**src/rtl/lbp_hist.sv**
```systemverilog
// lbp_hist -- 16-bin histogram of the upper nibble of LBP codes over the
// interior 6x6 pixels of an 8x8 LBP result image.
//
// When start is pulsed, the block reads the 36 interior codes in raster order
// and counts each code in bin code[7:4]. It then offers bins 0..15 downstream
// using a valid/ready handshake, and finishes with a one-cycle done pulse.
//
// Ports:
//   clk          rising-edge clock
//   reset        asynchronous, active-high reset
//   start        single-cycle pulse that begins a pass (honoured only in IDLE)
//   lbp_rd_addr  LBP memory read address {y[2:0],x[2:0]}
//   lbp_rd_req   read request, high only while lbp_rd_addr is valid
//   lbp_rd_data  LBP code, valid the cycle after its request
//   hist_valid   histogram bin offered
//   hist_bin     index of the offered bin
//   hist_count   count of the offered bin (0..36)
//   hist_ready   downstream accepts on an edge where hist_valid is also high
//   done         one-cycle pulse after bin 15 is accepted
module lbp_hist (
   input  logic       clk,
   input  logic       reset,
   input  logic       start,
   output logic [5:0] lbp_rd_addr,
   output logic       lbp_rd_req,
   input  logic [7:0] lbp_rd_data,
   output logic       hist_valid,
   output logic [3:0] hist_bin,
   output logic [5:0] hist_count,
   input  logic       hist_ready,
   output logic       done
);

   typedef enum logic [2:0] {IDLE, READ, DRAIN, OUTPUT, DONE} state_t;

   localparam logic [5:0] FIRST_ADDR = 6'd9;   // x=1, y=1
   localparam logic [5:0] LAST_ADDR  = 6'd54;  // x=6, y=6

   state_t     state, state_next;
   logic       data_valid;        // lbp_rd_data carries a requested code this cycle
   logic [5:0] counter      [16];
   logic [5:0] counter_next [16];
   logic [5:0] addr_next;
   logic [3:0] bin_next;
   logic       last_addr;

   assign last_addr = (lbp_rd_addr == LAST_ADDR);
   assign bin_next  = hist_bin + 4'd1;

   // Raster step across the interior: x wraps from 6 back to 1 and y advances.
   always_comb begin
      if (lbp_rd_addr[2:0] == 3'd6)
         addr_next = {lbp_rd_addr[5:3] + 3'd1, 3'd1};
      else
         addr_next = {lbp_rd_addr[5:3], lbp_rd_addr[2:0] + 3'd1};
   end

   // State register.
   // NOTE: sequential state is updated with non-blocking assignments, so every
   // flop samples values from before the edge and the process order is irrelevant.
   always_ff @(posedge clk or posedge reset) begin
      if (reset)
         state <= IDLE;
      else
         state <= state_next;
   end

   // Next-state logic.
   // NOTE: state_next is assigned a default first. Without that default, a path
   // that does not assign it would infer a latch.
   always_comb begin
      state_next = state;
      case (state)
         IDLE:    if (start) state_next = READ;
         READ:    if (last_addr) state_next = DRAIN;
         DRAIN:   state_next = OUTPUT;
         OUTPUT:  if (hist_ready && hist_bin == 4'd15) state_next = DONE;
         DONE:    state_next = IDLE;
         default: state_next = IDLE;
      endcase
   end

   // Counter update for this cycle. Clearing at pass start and counting the
   // returned data never occur together, because data only returns in READ/DRAIN.
   always_comb begin
      for (int i = 0; i < 16; i++)
         counter_next[i] = counter[i];
      if (state == IDLE && start) begin
         for (int i = 0; i < 16; i++)
            counter_next[i] = 6'd0;
      end else if (data_valid) begin
         counter_next[lbp_rd_data[7:4]] = counter[lbp_rd_data[7:4]] + 6'd1;
      end
   end

   // Registered counters and outputs.
   // NOTE: the 16 counters are reset explicitly. A reset must abort a pass and
   // leave no stale histogram, so this storage cannot be left uninitialised.
   always_ff @(posedge clk or posedge reset) begin
      if (reset) begin
         for (int i = 0; i < 16; i++)
            counter[i] <= 6'd0;
         data_valid  <= 1'b0;
         lbp_rd_addr <= 6'd0;
         lbp_rd_req  <= 1'b0;
         hist_valid  <= 1'b0;
         hist_bin    <= 4'd0;
         hist_count  <= 6'd0;
         done        <= 1'b0;
      end else begin
         for (int i = 0; i < 16; i++)
            counter[i] <= counter_next[i];
         data_valid <= lbp_rd_req;
         case (state)
            IDLE: begin
               if (start) begin
                  lbp_rd_addr <= FIRST_ADDR;
                  lbp_rd_req  <= 1'b1;
               end
            end
            READ: begin
               if (last_addr) begin
                  lbp_rd_req  <= 1'b0;
                  lbp_rd_addr <= 6'd0;
               end else begin
                  lbp_rd_addr <= addr_next;
               end
            end
            DRAIN: begin
               // The last code lands on this edge, so bin 0 comes from the
               // updated value rather than from the register.
               hist_valid <= 1'b1;
               hist_bin   <= 4'd0;
               hist_count <= counter_next[0];
            end
            OUTPUT: begin
               if (hist_ready) begin
                  if (hist_bin == 4'd15) begin
                     hist_valid <= 1'b0;
                     hist_count <= 6'd0;
                     done       <= 1'b1;
                  end else begin
                     hist_bin   <= bin_next;
                     hist_count <= counter[bin_next];
                  end
               end
            end
            DONE: begin
               done     <= 1'b0;
               hist_bin <= 4'd0;
            end
            default: ;
         endcase
      end
   end

endmodule

```
**config.mk**
```make
export PLATFORM = ihp-sg13g2
export DESIGN_NAME = lbp_hist
export DESIGN_NICKNAME = d
export VERILOG_FILES = /design/src/rtl/lbp_hist.sv
export SDC_FILE = /design/constraint.sdc
export NUM_CORES = 1
export LEC_CHECK = 0
export ABC_CLOCK_PERIOD_IN_PS = 3270
export BUFFER_PORTS_ARGS = -buffer_cell sg13g2_buf_2
export CAP_MARGIN = 20
export CORE_ASPECT_RATIO = 0.7
export CORE_MARGIN = 35
export CORE_UTILIZATION = 61
export DETAILED_ROUTE_END_ITERATION = 10
export HOLD_SLACK_MARGIN = 0.05
export PLACE_DENSITY_LB_ADDON = 0.25
export SETUP_SLACK_MARGIN = 0.05
export SYNTH_ARGS = -nofsm -noshare
export SYNTH_HDL_FRONTEND = slang
export SYNTH_SLANG_ARGS = --single-unit
export TNS_END_PERCENT = 10
```
**constraint.sdc**
```tcl
create_clock -name clk -period 3.27 [get_ports clk]
set_clock_uncertainty 0.05 [all_clocks]
set_input_delay 0.654 -clock clk [delete_from_list [all_inputs] [get_ports clk]]
set_output_delay 0.654 -clock clk [all_outputs]
set_load 0.02 [all_outputs]
```
Yosys cells after proc, flatten, opt, wreduce, memory -nomap -nowiden --
Index checks and enable logic that the tools add are counted.
Operators by class: add/sub/neg operators 4, magnitude comparators 3, bitwise logic cells 2, equal/unequal tests 14, reductions and logical operators 18, multiplexer cells 34
Operators with widths (count):
- $mux 96 | 2
- $bwmux 96 | 1
- $mux 6 | 10
- $bmux 6 s4 | 2
- $demux 6 s4 | 1
- $pmux 6 s2 | 2
- $reduce_and 3->1 | 6
- $ne 2x2->1 const B | 6
- $pmux 3 s4 | 1
- $ge 5x5->1 const B | 2
- $not 4->5 | 2
- $reduce_bool 2->1 | 5
- $mux 3 | 3
- $mux 4 | 2
- $pmux 4 s2 | 1
- $add 3x1->3 const B | 2
- $add 6x1->6 const B | 1
- $eq 3x2->1 const B | 2
- $eq 3x3->1 const B | 2
- $eq 6x6->1 const B | 1
- $mux 1 | 6
- $pmux 1 s2 | 3
- $lt 5x1->1 const B | 1
- $add 4x1->4 const B | 1
- other kinds (7) | 10
Word-level totals: word-level logic and storage cells 100, flip-flop bits (word level) 119, input port bits 12, output and inout port bits 19

Logic depth before layout (Yosys ltp) --
Gate-level depths: netlist (run 1).
depth after elaboration 9, mapped depth 11

Worst setup path before layout (run 1) --
Ideal clock, no wire load.
kind input-to-reg, start point input port lbp_rd_data[4], end point register hist_count[4], data required time 3.101 ns, slack 1.216 ns, stages 9, setup time 0.119 ns, arrival 1.884 ns, cells stage by stage buf_16 buf_16 mux4_1 nand3_1 nand3_1 nand4_1 xnor2_1 a21oi_2 a21o_1
Between the ends: cells in the longest elaborated chain, start to end 9
RTL lines:
- start: declaration | RTL line 26 | input logic [7:0] lbp_rd_data,
- $not 4->5 (implied by the code) * | RTL line 92 | counter_next[lbp_rd_data[7:4]] = counter[lbp_rd_data[7:4]] + 6'd1;
- $bmux 6 s4, or another cell as far along | RTL line 92
- $mux 6 (implied by the code) / $logic_and 1x1->1 (equally long branches) | RTL line 92
- $mux 6 (implied by the code) | RTL line 92
- $add 6x1->6 / $demux 6 s4 (equally long branches) | RTL line 92
- $bwmux 96 * | RTL line 92
- $mux 96 * | RTL line 91 | end else if (data_valid) begin
- $mux 96 * | RTL line 88 | if (state == IDLE && start) begin
- $pmux 6 s2 * | RTL line 114 | case (state)
- end signal: assignment | RTL line 134 | hist_count <= counter_next[0];
- end signal: assignment | RTL line 144 | hist_count <= counter[bin_next];
- end: declaration | RTL line 29 | output logic [5:0] hist_count,
Mark *: on every way between the ends. The rest lies on a longest branch, timed or not. The select of a mux whose other input is x is not followed. A chain may end at the register's enable or synchronous reset.

Final worst setup path (run 1) --
Same ends and word-level chain as after synthesis.

==> flow_summary.ini, run 1 <==
[synthesis]
syn_area_um2 = 12300
synth_compound_area_frac = 0.164
ys.flop_type = dfrbpq_1
synth_cell_type_count = 30
ys_top_cells_by_count = dfrbpq_1, nor2_1, o21ai_1
synth_area_leaders = dfrbpq_1, mux4_1, o21ai_1, nor2_1, a21oi_1
avgSynthCellArea_um2 = 18.9
yosysMostFrequentCell = dfrbpq_1
syn-num-nets = 665
netlist.top_cell.by_area = dfrbpq_1
synth_comb_area_leader = multiplexers
muxShareOfSynthArea = 0.165
netlist_instances = 653
ys_ff_latch = 119
yosysWarnings = 1
synth_sequential_area_ratio = 0.472
synth_xor_area_frac = 0.00705
synth_top_cell_area_share = 0.472
yosys.area_share.simple = 0.130

[grt]
grt.metal3_usage = 0.135
grt_max_degree = 17
metal4_usage = 0.00178
overflow = 0
antenna_found_initial = 0
grt_pass1_wl_um = 42500
grt_use_total = 0.0794
grt_use_metal2 = 0.185
grt.busiest_layer = Metal2
grt_pass1_vias = 5834

[cts]
cts_tree = done
clock_path_buffers = 3
post_cts_resized = 0
cts_root_buf = buf_8
cts_max_level = 5
cts_setup_buffers = 0
cts.clk_slew.worst_paths_ns = 0.02
hold_buffers = 0
clock-sinks = 119
cts_made_buffers = 49
clk_latency_ns = 0.37

[timing]
tightestPinTransition_ns = 0.668
hold_viol = 0
holdWs_ns = 0.198
min_period_ns = 2.63
clock.fmax_mhz = 380
relSlewSlack = 0.734
period_share = 0.805
setup_viol = 0
drv_fanout = 1
maxSlewViolCount = 0
grt_setup_unrepaired = false
tns_ns = 0

[cells_and_area]
syn2layout_area_growth_pct = 14.5
regArea_um2 = 5830
diodes = 0
postLayoutCellArea_um2 = 14100
multiInputGateArea_um2 = 5750
fillCellCount = 792
layout-drive-gt1-share = 0.119
fin_nets = 770

[pwr]
leakage_nw = 435
vdd_drop_max_mv = 5.56
power.density_nw_per_um2 = 533

[drt]
avgRoutedWirePerCell_um = 36.1
via_count = 5865
drt-pass1-iter-count = 4
drtIter0Drc = 499
vias_per_cell = 7.67
post-route-drc-count = 0
antenna_left = 0
routed_wl_um = 27600

[setup_path]
required_ns = 3.46
r2r_start = counter[90]
cpPeakStageDelay_ns = 0.34
cp_common_cell = buf_1
r2r_slack_ns = 1.19
crit_fanout = 8
worstPathCellList = buf_2 -> buf_1 -> mux4_1 -> a22oi_1 -> nand3_1 -> nand4_1 -> xnor2_1 -> buf_1 -> a21oi_2 -> a21o_1
crit_type = primary input to register
cp-end-kind = register
crit_slowest_cell = xnor2_1
worstPathArrival_ns = 2.83
start_kind = primary input
critPathLaunch = lbp_rd_data[4]

[status]
status = finished with violations
violations = max-fanout violations

[place]
placed_cell_area_um2 = 12600
portBuffers = 26
place_congestion = 0.490
dp_hpwl_um = 20000

[floorplan]
start_util = 0.641
fp.dieW_um = 240
nWellTaps = 0
fp-row-count = 30
ios = 31
die_y_um = 189
core-area_um2 = 19300
dieArea_um2 = 45400

[worst_hold_path]
hp-class = register to register
worstHoldStart = lbp_rd_req

[run]
drv_cap = 0
worst paths after layout:
kind | cells past startpoint | end
max in group asynchronous | 5 | counter[58]
worst min-delay path | 0 | data_valid
worst min register to register | 0 | data_valid
worst max-delay path | 10 | hist_count[4]
min in group asynchronous | 2 | lbp_rd_addr[2]
worst max register to register | 8 | hist_count[4]
per-stage QoR:
step,instances,worst slack [ns],total power [mW],utilization
floorplan,653,0.319,4.79,-
global placement,707,0.508,5.31,0.653
detailed placement,707,0.373,5.41,0.653
CTS,765,0.688,7.49,0.734
global route,765,0.586,7.81,0.734
finish,765,0.636,7.53,0.734
cell usage in the layout (no fill, tap or decap):
master | synthesis | final
or2_1 | 5 | 5
a21oi_2 | 11 | 11
nand4_1 | 3 | 3
a21oi_1 | 63 | 63
nor2_1 | 82 | 82
nand3b_1 | 1 | 1
xor2_1 | 1 | 1
nor2b_1 | 27 | 27
nor3_1 | 8 | 8
buf_16 | 2 | 16
a221oi_1 | 30 | 30
mux4_1 | 51 | 51
dfrbpq_1 | 119 | 119
nand2_1 | 27 | 27
buf_8 | 6 | 33
mux2_1 | 5 | 5
nor2_2 | 1 | 1
nand3_1 | 19 | 19
and2_1 | 10 | 10
inv_1 | 16 | 25
buf_1 | 48 | 89
buf_2 | 5 | 30
nor4_1 | 2 | 2
o21ai_1 | 75 | 75
a22oi_1 | 13 | 13
xnor2_1 | 5 | 5
a21o_1 | 3 | 3
and4_1 | 1 | 1
nand2b_1 | 10 | 10
registers in the layout, summed over array words and instances (netlist names):
| register | cells |
|---|---|
| hist_count | 6 |
| hist_valid | 1 |
| counter | 96 |
| hist_bin | 4 |
| lbp_rd_addr | 6 |
| lbp_rd_req | 1 |
| state | 3 |
| done | 1 |
| data_valid | 1 |
report_power, final:
| part | total, mW | switching [mW] | internal, mW |
|---|---|---|---|
| Clock | 2.04 | 0.589 | 1.46 |
| Combinational | 2.21 | 1.17 | 1.03 |
| Sequential | 3.28 | 0.375 | 2.90 |
cell families (layout without fill, tap and decap cells):
group                     after synthesis  after routing
DFF                                   119            119
muxes                                  56             56
xor gates and xnor gates                6              6
buffers and inverters                  81            193
and+or+nand+nor                       196            196
AOI/OAI and AO/OA                     195            195
worst max-delay path, delay by kind of cell:
family,cells,cell delay (ns)
and+or+nand+nor,2,0.52
buffers and inverters,3,0.61
xor gates and xnor gates,1,0.34
muxes,1,0.31
AOI/OAI and AO/OA,3,0.39
metal layers:
layer   vias to the layer above  wire length, um
Metal5                        -                6
Metal3                      289            13000
Metal2                     2818            13000
Metal1                     2756                -
Metal4                        2             1690
cell type report:
type,count,share of cell area
clock inverter,9,0.00347
sequential,119,0.412
multi-input combinational,453,0.407
inverter,16,0.00616
timing repair buffer,119,0.0649
clock buffer,49,0.106
Power figures use the tool's default switching activity.
==> inputs of run 2 (changes only) <==
--- a/config.mk
+++ b/config.mk
@@ -5,12 +5,13 @@
 export SDC_FILE = /design/constraint.sdc
 export NUM_CORES = 1
 export LEC_CHECK = 0
-export ABC_CLOCK_PERIOD_IN_PS = 3270
+export ABC_AREA = 1
+export ABC_CLOCK_PERIOD_IN_PS = 2200
 export BUFFER_PORTS_ARGS = -buffer_cell sg13g2_buf_2
 export CAP_MARGIN = 20
 export CORE_ASPECT_RATIO = 0.7
 export CORE_MARGIN = 35
-export CORE_UTILIZATION = 61
+export CORE_UTILIZATION = 56
 export DETAILED_ROUTE_END_ITERATION = 10
 export HOLD_SLACK_MARGIN = 0.05
 export PLACE_DENSITY_LB_ADDON = 0.25
==> constraint.sdc (replaced) <==
create_clock -name clk -period 2.2 [get_ports clk]
set_clock_uncertainty 0.05 [all_clocks]
set_input_delay 0.44 -clock clk [delete_from_list [all_inputs] [get_ports clk]]
set_output_delay 0.44 -clock clk [all_outputs]
set_load 0.02 [all_outputs]
==> run 2 against run 1 <==
Net effect:
- flip-flop and latch count stayed put
- critical endpoint is now counter[17]
- the flow still finishes with violations (max-fanout violations)
- critical path type unchanged
- worst setup slack worse by 0.31 ns
- clock power increased by 48%
- sequential power is 14% higher
- global-route usage hardly changed
- combinational power shrank 4%
- critical path depth increased by 6
- largest cell class unchanged
- sequential share of layout area down 1.1 points
==> flow_summary.ini, run 2 <==
[setup_path]
r2r_slack_ns = 0.39
crit_fanout = 8
cp-end-kind = register
start_kind = primary input
required_ns = 2.37
worstPathArrival_ns = 2.05
crit_type = primary input to register
r2r_start = state[0]
critPathLaunch = lbp_rd_data[4]
reg2reg_depth = 13
reg2reg_to = counter[5]

[cells_and_area]
regArea_um2 = 5830
diodes = 0
multiInputGateArea_um2 = 5330
syn2layout_area_growth_pct = 15.7
fillCellCount = 1054
reg.largest.list = counter (96), hist_count (6), lbp_rd_addr (6)
largest_reg_flops = 96
largest_register = counter
final_cell_mix = nand2_1, inv_1, dfrbpq_1, o21ai_1, a22oi_1
fin_nets = 1040
layout-drive-gt1-share = 0.170
layout_commonest_cell = nand2_1

[cts]
cts_max_level = 5
cts_made_buffers = 49
clock_path_buffers = 3
cts_tree = done
hold_buffers = 0
cts_root_buf = buf_8
post_cts_resized = 0
clock-sinks = 119
cts_setup_buffers = 0
clk_latency_ns = 0.37
cts.clk_slew.worst_paths_ns = 0.02

[drt]
vias_per_cell = 6.36
post-route-drc-count = 0
avgRoutedWirePerCell_um = 28.7
antenna_left = 0
routed_wl_um = 29700
drt-pass1-iter-count = 5
via_count = 6586
drtIter0Drc = 512

[synthesis]
ys_top_cells_by_count = nand2_1, inv_1, dfrbpq_1
ys_ff_latch = 119
synth_area_leaders = dfrbpq_1, nand2_1, o21ai_1, a22oi_1, inv_1
yosysWarnings = 1
synth_sequential_area_ratio = 0.465
netlist.top_cell.by_area = dfrbpq_1
synth_cell_type_count = 30
ys.flop_type = dfrbpq_1
yosysMostFrequentCell = nand2_1
avgSynthCellArea_um2 = 13.9
netlist_instances = 900
syn_area_um2 = 12500
syn-num-nets = 912
synth_top_cell_area_share = 0.465

[grt]
grt_use_total = 0.0799
grt_pass1_vias = 6564
antenna_found_initial = 0
grt_pass1_wl_um = 45300
grt_max_degree = 17
overflow = 0

[pwr]
finalPower_mw = 8.87
p_seq_frac = 0.422
vdd_drop_max_mv = 15.3
switching_share = 0.296
p_clk_frac = 0.340
pwr-share-comb = 0.239
power.density_nw_per_um2 = 611
leakage_nw = 538
p_int_mw = 6.24
p_switching_mw = 2.63

[status]
violations = max-fanout violations
status = finished with violations

[floorplan]
ios = 31
nWellTaps = 0
dieArea_um2 = 48600
fp-row-count = 32
core-area_um2 = 21600
fp.dieW_um = 249
die_y_um = 195
start_util = 0.581

[place]
dp_hpwl_um = 22600
place_congestion = 0.527
portBuffers = 26

[timing]
relSlewSlack = 0.791
clock.fmax_mhz = 532
tns_ns = 0
drv_fanout = 1
tightestPinTransition_ns = 0.524
maxSlewViolCount = 0
period_share = 0.854
hold_viol = 0
grt_setup_unrepaired = false
min_period_ns = 1.88
setup_viol = 0

[run]
drv_cap = 0

[worst_hold_path]
worstHoldStart = lbp_rd_req
min_path_cells = 0
holdPathEnd = data_valid
hp-class = register to register
## run 2: kinds of logic after synthesis
family | count (synthesis) | synth area share
buffers and inverters | 180 | 0.111
AND/OR/NAND/NOR | 375 | 0.249
XOR/XNOR | 1 | 0.00116
AO/OA/AOI/OAI | 225 | 0.175
flip-flops | 119 | 0.465
## run 2: metal layers
layer   vias up  wire length [um]  track usage
Metal4        6              1610      0.00382
Metal5        -                86            0
Metal1     3304                 -            -
Metal2     3001             13600        0.174
Metal3      275             14400        0.144
## run 2: critical path, cell delays in order
cell,delay [ns]
buf_2,0.13
inv_2,0.11
nor2_2,0.17
buf_4,0.18
buf_2,0.11
nand2_1,0.06
o21ai_1,0.05
o21ai_1,0.10
nand2_1,0.06
nor2_2,0.05
nor3_2,0.12
nand3_1,0.14
nand2_2,0.07
buf_2,0.16
nand2_1,0.07
o21ai_1,0.05
## run 2: through the flow
stage / instances / worst slack, ns / hold slack (ns) / area (um2) / util
floorplan: 900 / 0.459 / 0.210 / 12500 / -
global placement: 977 / 0.0359 / 0.160 / 13000 / 0.600
detailed placement: 977 / 0.0133 / 0.164 / 13000 / 0.600
CTS: 1035 / 0.379 / 0.164 / 14500 / 0.672
global route: 1035 / 0.210 / 0.175 / 14500 / 0.672
finish: 1035 / 0.322 / 0.163 / 14500 / 0.672
## run 2: worst max path at each step
stage	end	slack, ns
2_1_floorplan	counter[0]	0.46
3_3_place_gp	counter[5]	0.04
3_5_place_dp	counter[17]	0.01
4_1_cts	counter[17]	0.38
5_1_grt	counter[9]	0.21
6_report	counter[17]	0.32
## run 2: final cells by class
class | instances | share of cell area
timing repair buffer | 112 | 0.0669
sequential | 119 | 0.402
clock buffer | 49 | 0.104
inverter | 145 | 0.0575
multi-input combinational | 601 | 0.367
clock inverter | 9 | 0.00337
## run 2: power by group through the flow
stage          sequential [mW]  clock, mW  combinational (mW)
3_3_place_gp              3.75          0                2.02
4_1_cts                   3.74       3.02                2.07
2_1_floorplan             3.75          0                1.35
6_report                  3.74       3.01                2.12
3_5_place_dp              3.75          0                2.05
5_1_grt                   3.77       3.12                2.30
==> inputs of run 3 (changes only) <==
--- a/config.mk
+++ b/config.mk
@@ -9,7 +9,7 @@
 export ABC_CLOCK_PERIOD_IN_PS = 2200
 export BUFFER_PORTS_ARGS = -buffer_cell sg13g2_buf_2
 export CAP_MARGIN = 20
-export CORE_ASPECT_RATIO = 0.7
+export CORE_ASPECT_RATIO = 0.5
 export CORE_MARGIN = 35
 export CORE_UTILIZATION = 56
 export DETAILED_ROUTE_END_ITERATION = 10
==> run 3 against run 2 <==
Net effect:
- register-to-register slack worse by 0.11 ns
- critical path type is now register to register
- flip-flop and latch count unchanged
- clock power is essentially flat
- the run still ends with max-fanout violations unresolved
- maximum frequency fell by 2.3%
- routed wire length is 0.51% lower
==> flow_summary.ini, run 3 (same netlist as run 2, synthesis figures left out) <==
[drt]
avgRoutedWirePerCell_um = 28.7
via_count = 6719
post-route-drc-count = 0
drtIter0Drc = 517
drt-pass1-iter-count = 5
antenna_left = 0
routed_wl_um = 29600
vias_per_cell = 6.53

[floorplan]
ios = 31
fp-row-count = 27
nWellTaps = 0
start_util = 0.582
dieArea_um2 = 49500
fp.dieW_um = 282
die_y_um = 176
core-area_um2 = 21600

[cts]
post_cts_resized = 0
cts_made_buffers = 49
cts_setup_buffers = 0
clock_path_buffers = 3
clock-sinks = 119
cts_max_level = 5
cts_root_buf = buf_8
cts_tree = done
cts.clk_slew.worst_paths_ns = 0.02
clk_latency_ns = 0.37
hold_buffers = 0

[cells_and_area]
layout_commonest_cell = nand2_1
postLayoutCellArea_um2 = 14400
fin_util = 0.670
largest_register = counter
syn2layout_area_growth_pct = 15.1
reg.largest.list = counter (96), hist_count (6), lbp_rd_addr (6)
diodes = 0
fin_nets = 1034
final_cell_mix = nand2_1, inv_1, dfrbpq_1, o21ai_1, a22oi_1
layout-drive-gt1-share = 0.166
largest_reg_flops = 96

[grt]
grt_pass1_wl_um = 45300
antenna_found_initial = 0
grt_use_total = 0.0777
grt_pass1_vias = 6552
grt_max_degree = 17
overflow = 0

[setup_path]
crit_family = simple AND/OR/NAND/NOR gates
worstPathCellList = nand2_1 -> inv_1 -> a21oi_1 -> buf_1 -> nand3b_1 -> a22oi_1 -> nor2_1 -> nor2_1 -> a22oi_1
cp-end-kind = register
crit_slowest_cell = a21oi_1
start_kind = register
reg2reg_depth = 9
crit_type = register to register
required_ns = 2.38
critPathLaunch = hist_bin[1]
critical_path.endpoint = hist_count[2]
reg2reg_to = hist_count[2]
cpPeakStageDelay_ns = 0.25
crit_fanout = 8
cp_num_buf_inv = 2
r2r_start = hist_bin[1]
r2r_slack_ns = 0.28
cp.depth = 9
worstPathArrival_ns = 2.10

[place]
place_congestion = 0.531
placed_cell_area_um2 = 12900
dp_hpwl_um = 22500
dp_slack_ns = 0.0649
portBuffers = 26

[worst_hold_path]
hp-class = register to register

[run]
drv_cap = 0

[timing]
tns_ns = 0
hold_viol = 0
grt_setup_unrepaired = false
setup_viol = 0
relSlewSlack = 0.836
setup_ws_ns = 0.278
maxSlewViolCount = 0
tightestPinTransition_ns = 0.411
period_share = 0.873
min_period_ns = 1.92
drv_fanout = 1
clock.fmax_mhz = 520

[pwr]
finalPower_mw = 8.88
power.density_nw_per_um2 = 615
vdd_drop_max_mv = 31.5
leakage_nw = 541

[status]
status = finished with violations
violations = max-fanout violations
-- run 3: layout make-up --
cell class                      instances  area (um2)
Clock buffer                           49        1500
Timing Repair Buffer                  106         898
Inverter                              145         835
Sequential cell                       119        5830
Multi-Input combinational cell        601        5330
Clock inverter                          9        49.0
Fill cell                            1049        7110
-- run 3: how the worst min path moves through the flow --
stage	start	endpoint	slack, ns	cells past startpoint
detailed placement	lbp_rd_req	data_valid	0.17	0
floorplan	lbp_rd_req	data_valid	0.21	0
global placement	lbp_rd_req	data_valid	0.16	0
global route	lbp_rd_req	data_valid	0.19	0
CTS	lbp_rd_req	data_valid	0.17	0
finish	lbp_rd_req	data_valid	0.18	0
-- run 3: power by group --
part           internal, mW  switching (mW)
logic                 0.561            1.55
registers              3.50           0.244
clock network          2.16           0.860
-- run 3: stage by stage --
| stage | instances | hold slack [ns] |
|---|---|---|
| final | 1029 | 0.175 |
| after global routing | 1029 | 0.190 |
| after CTS | 1029 | 0.174 |
| after detailed placement | 971 | 0.168 |
| after global placement | 971 | 0.159 |
| after floorplan | 900 | 0.210 |
-- run 3: metal layers --
layer   vias up  global-route usage  wire (um)
Metal1     3286                   -          -
Metal3      312               0.140      14700
Metal5        -            0.000546        145
Metal4       18            0.000172       1590
Metal2     3103               0.174      13100
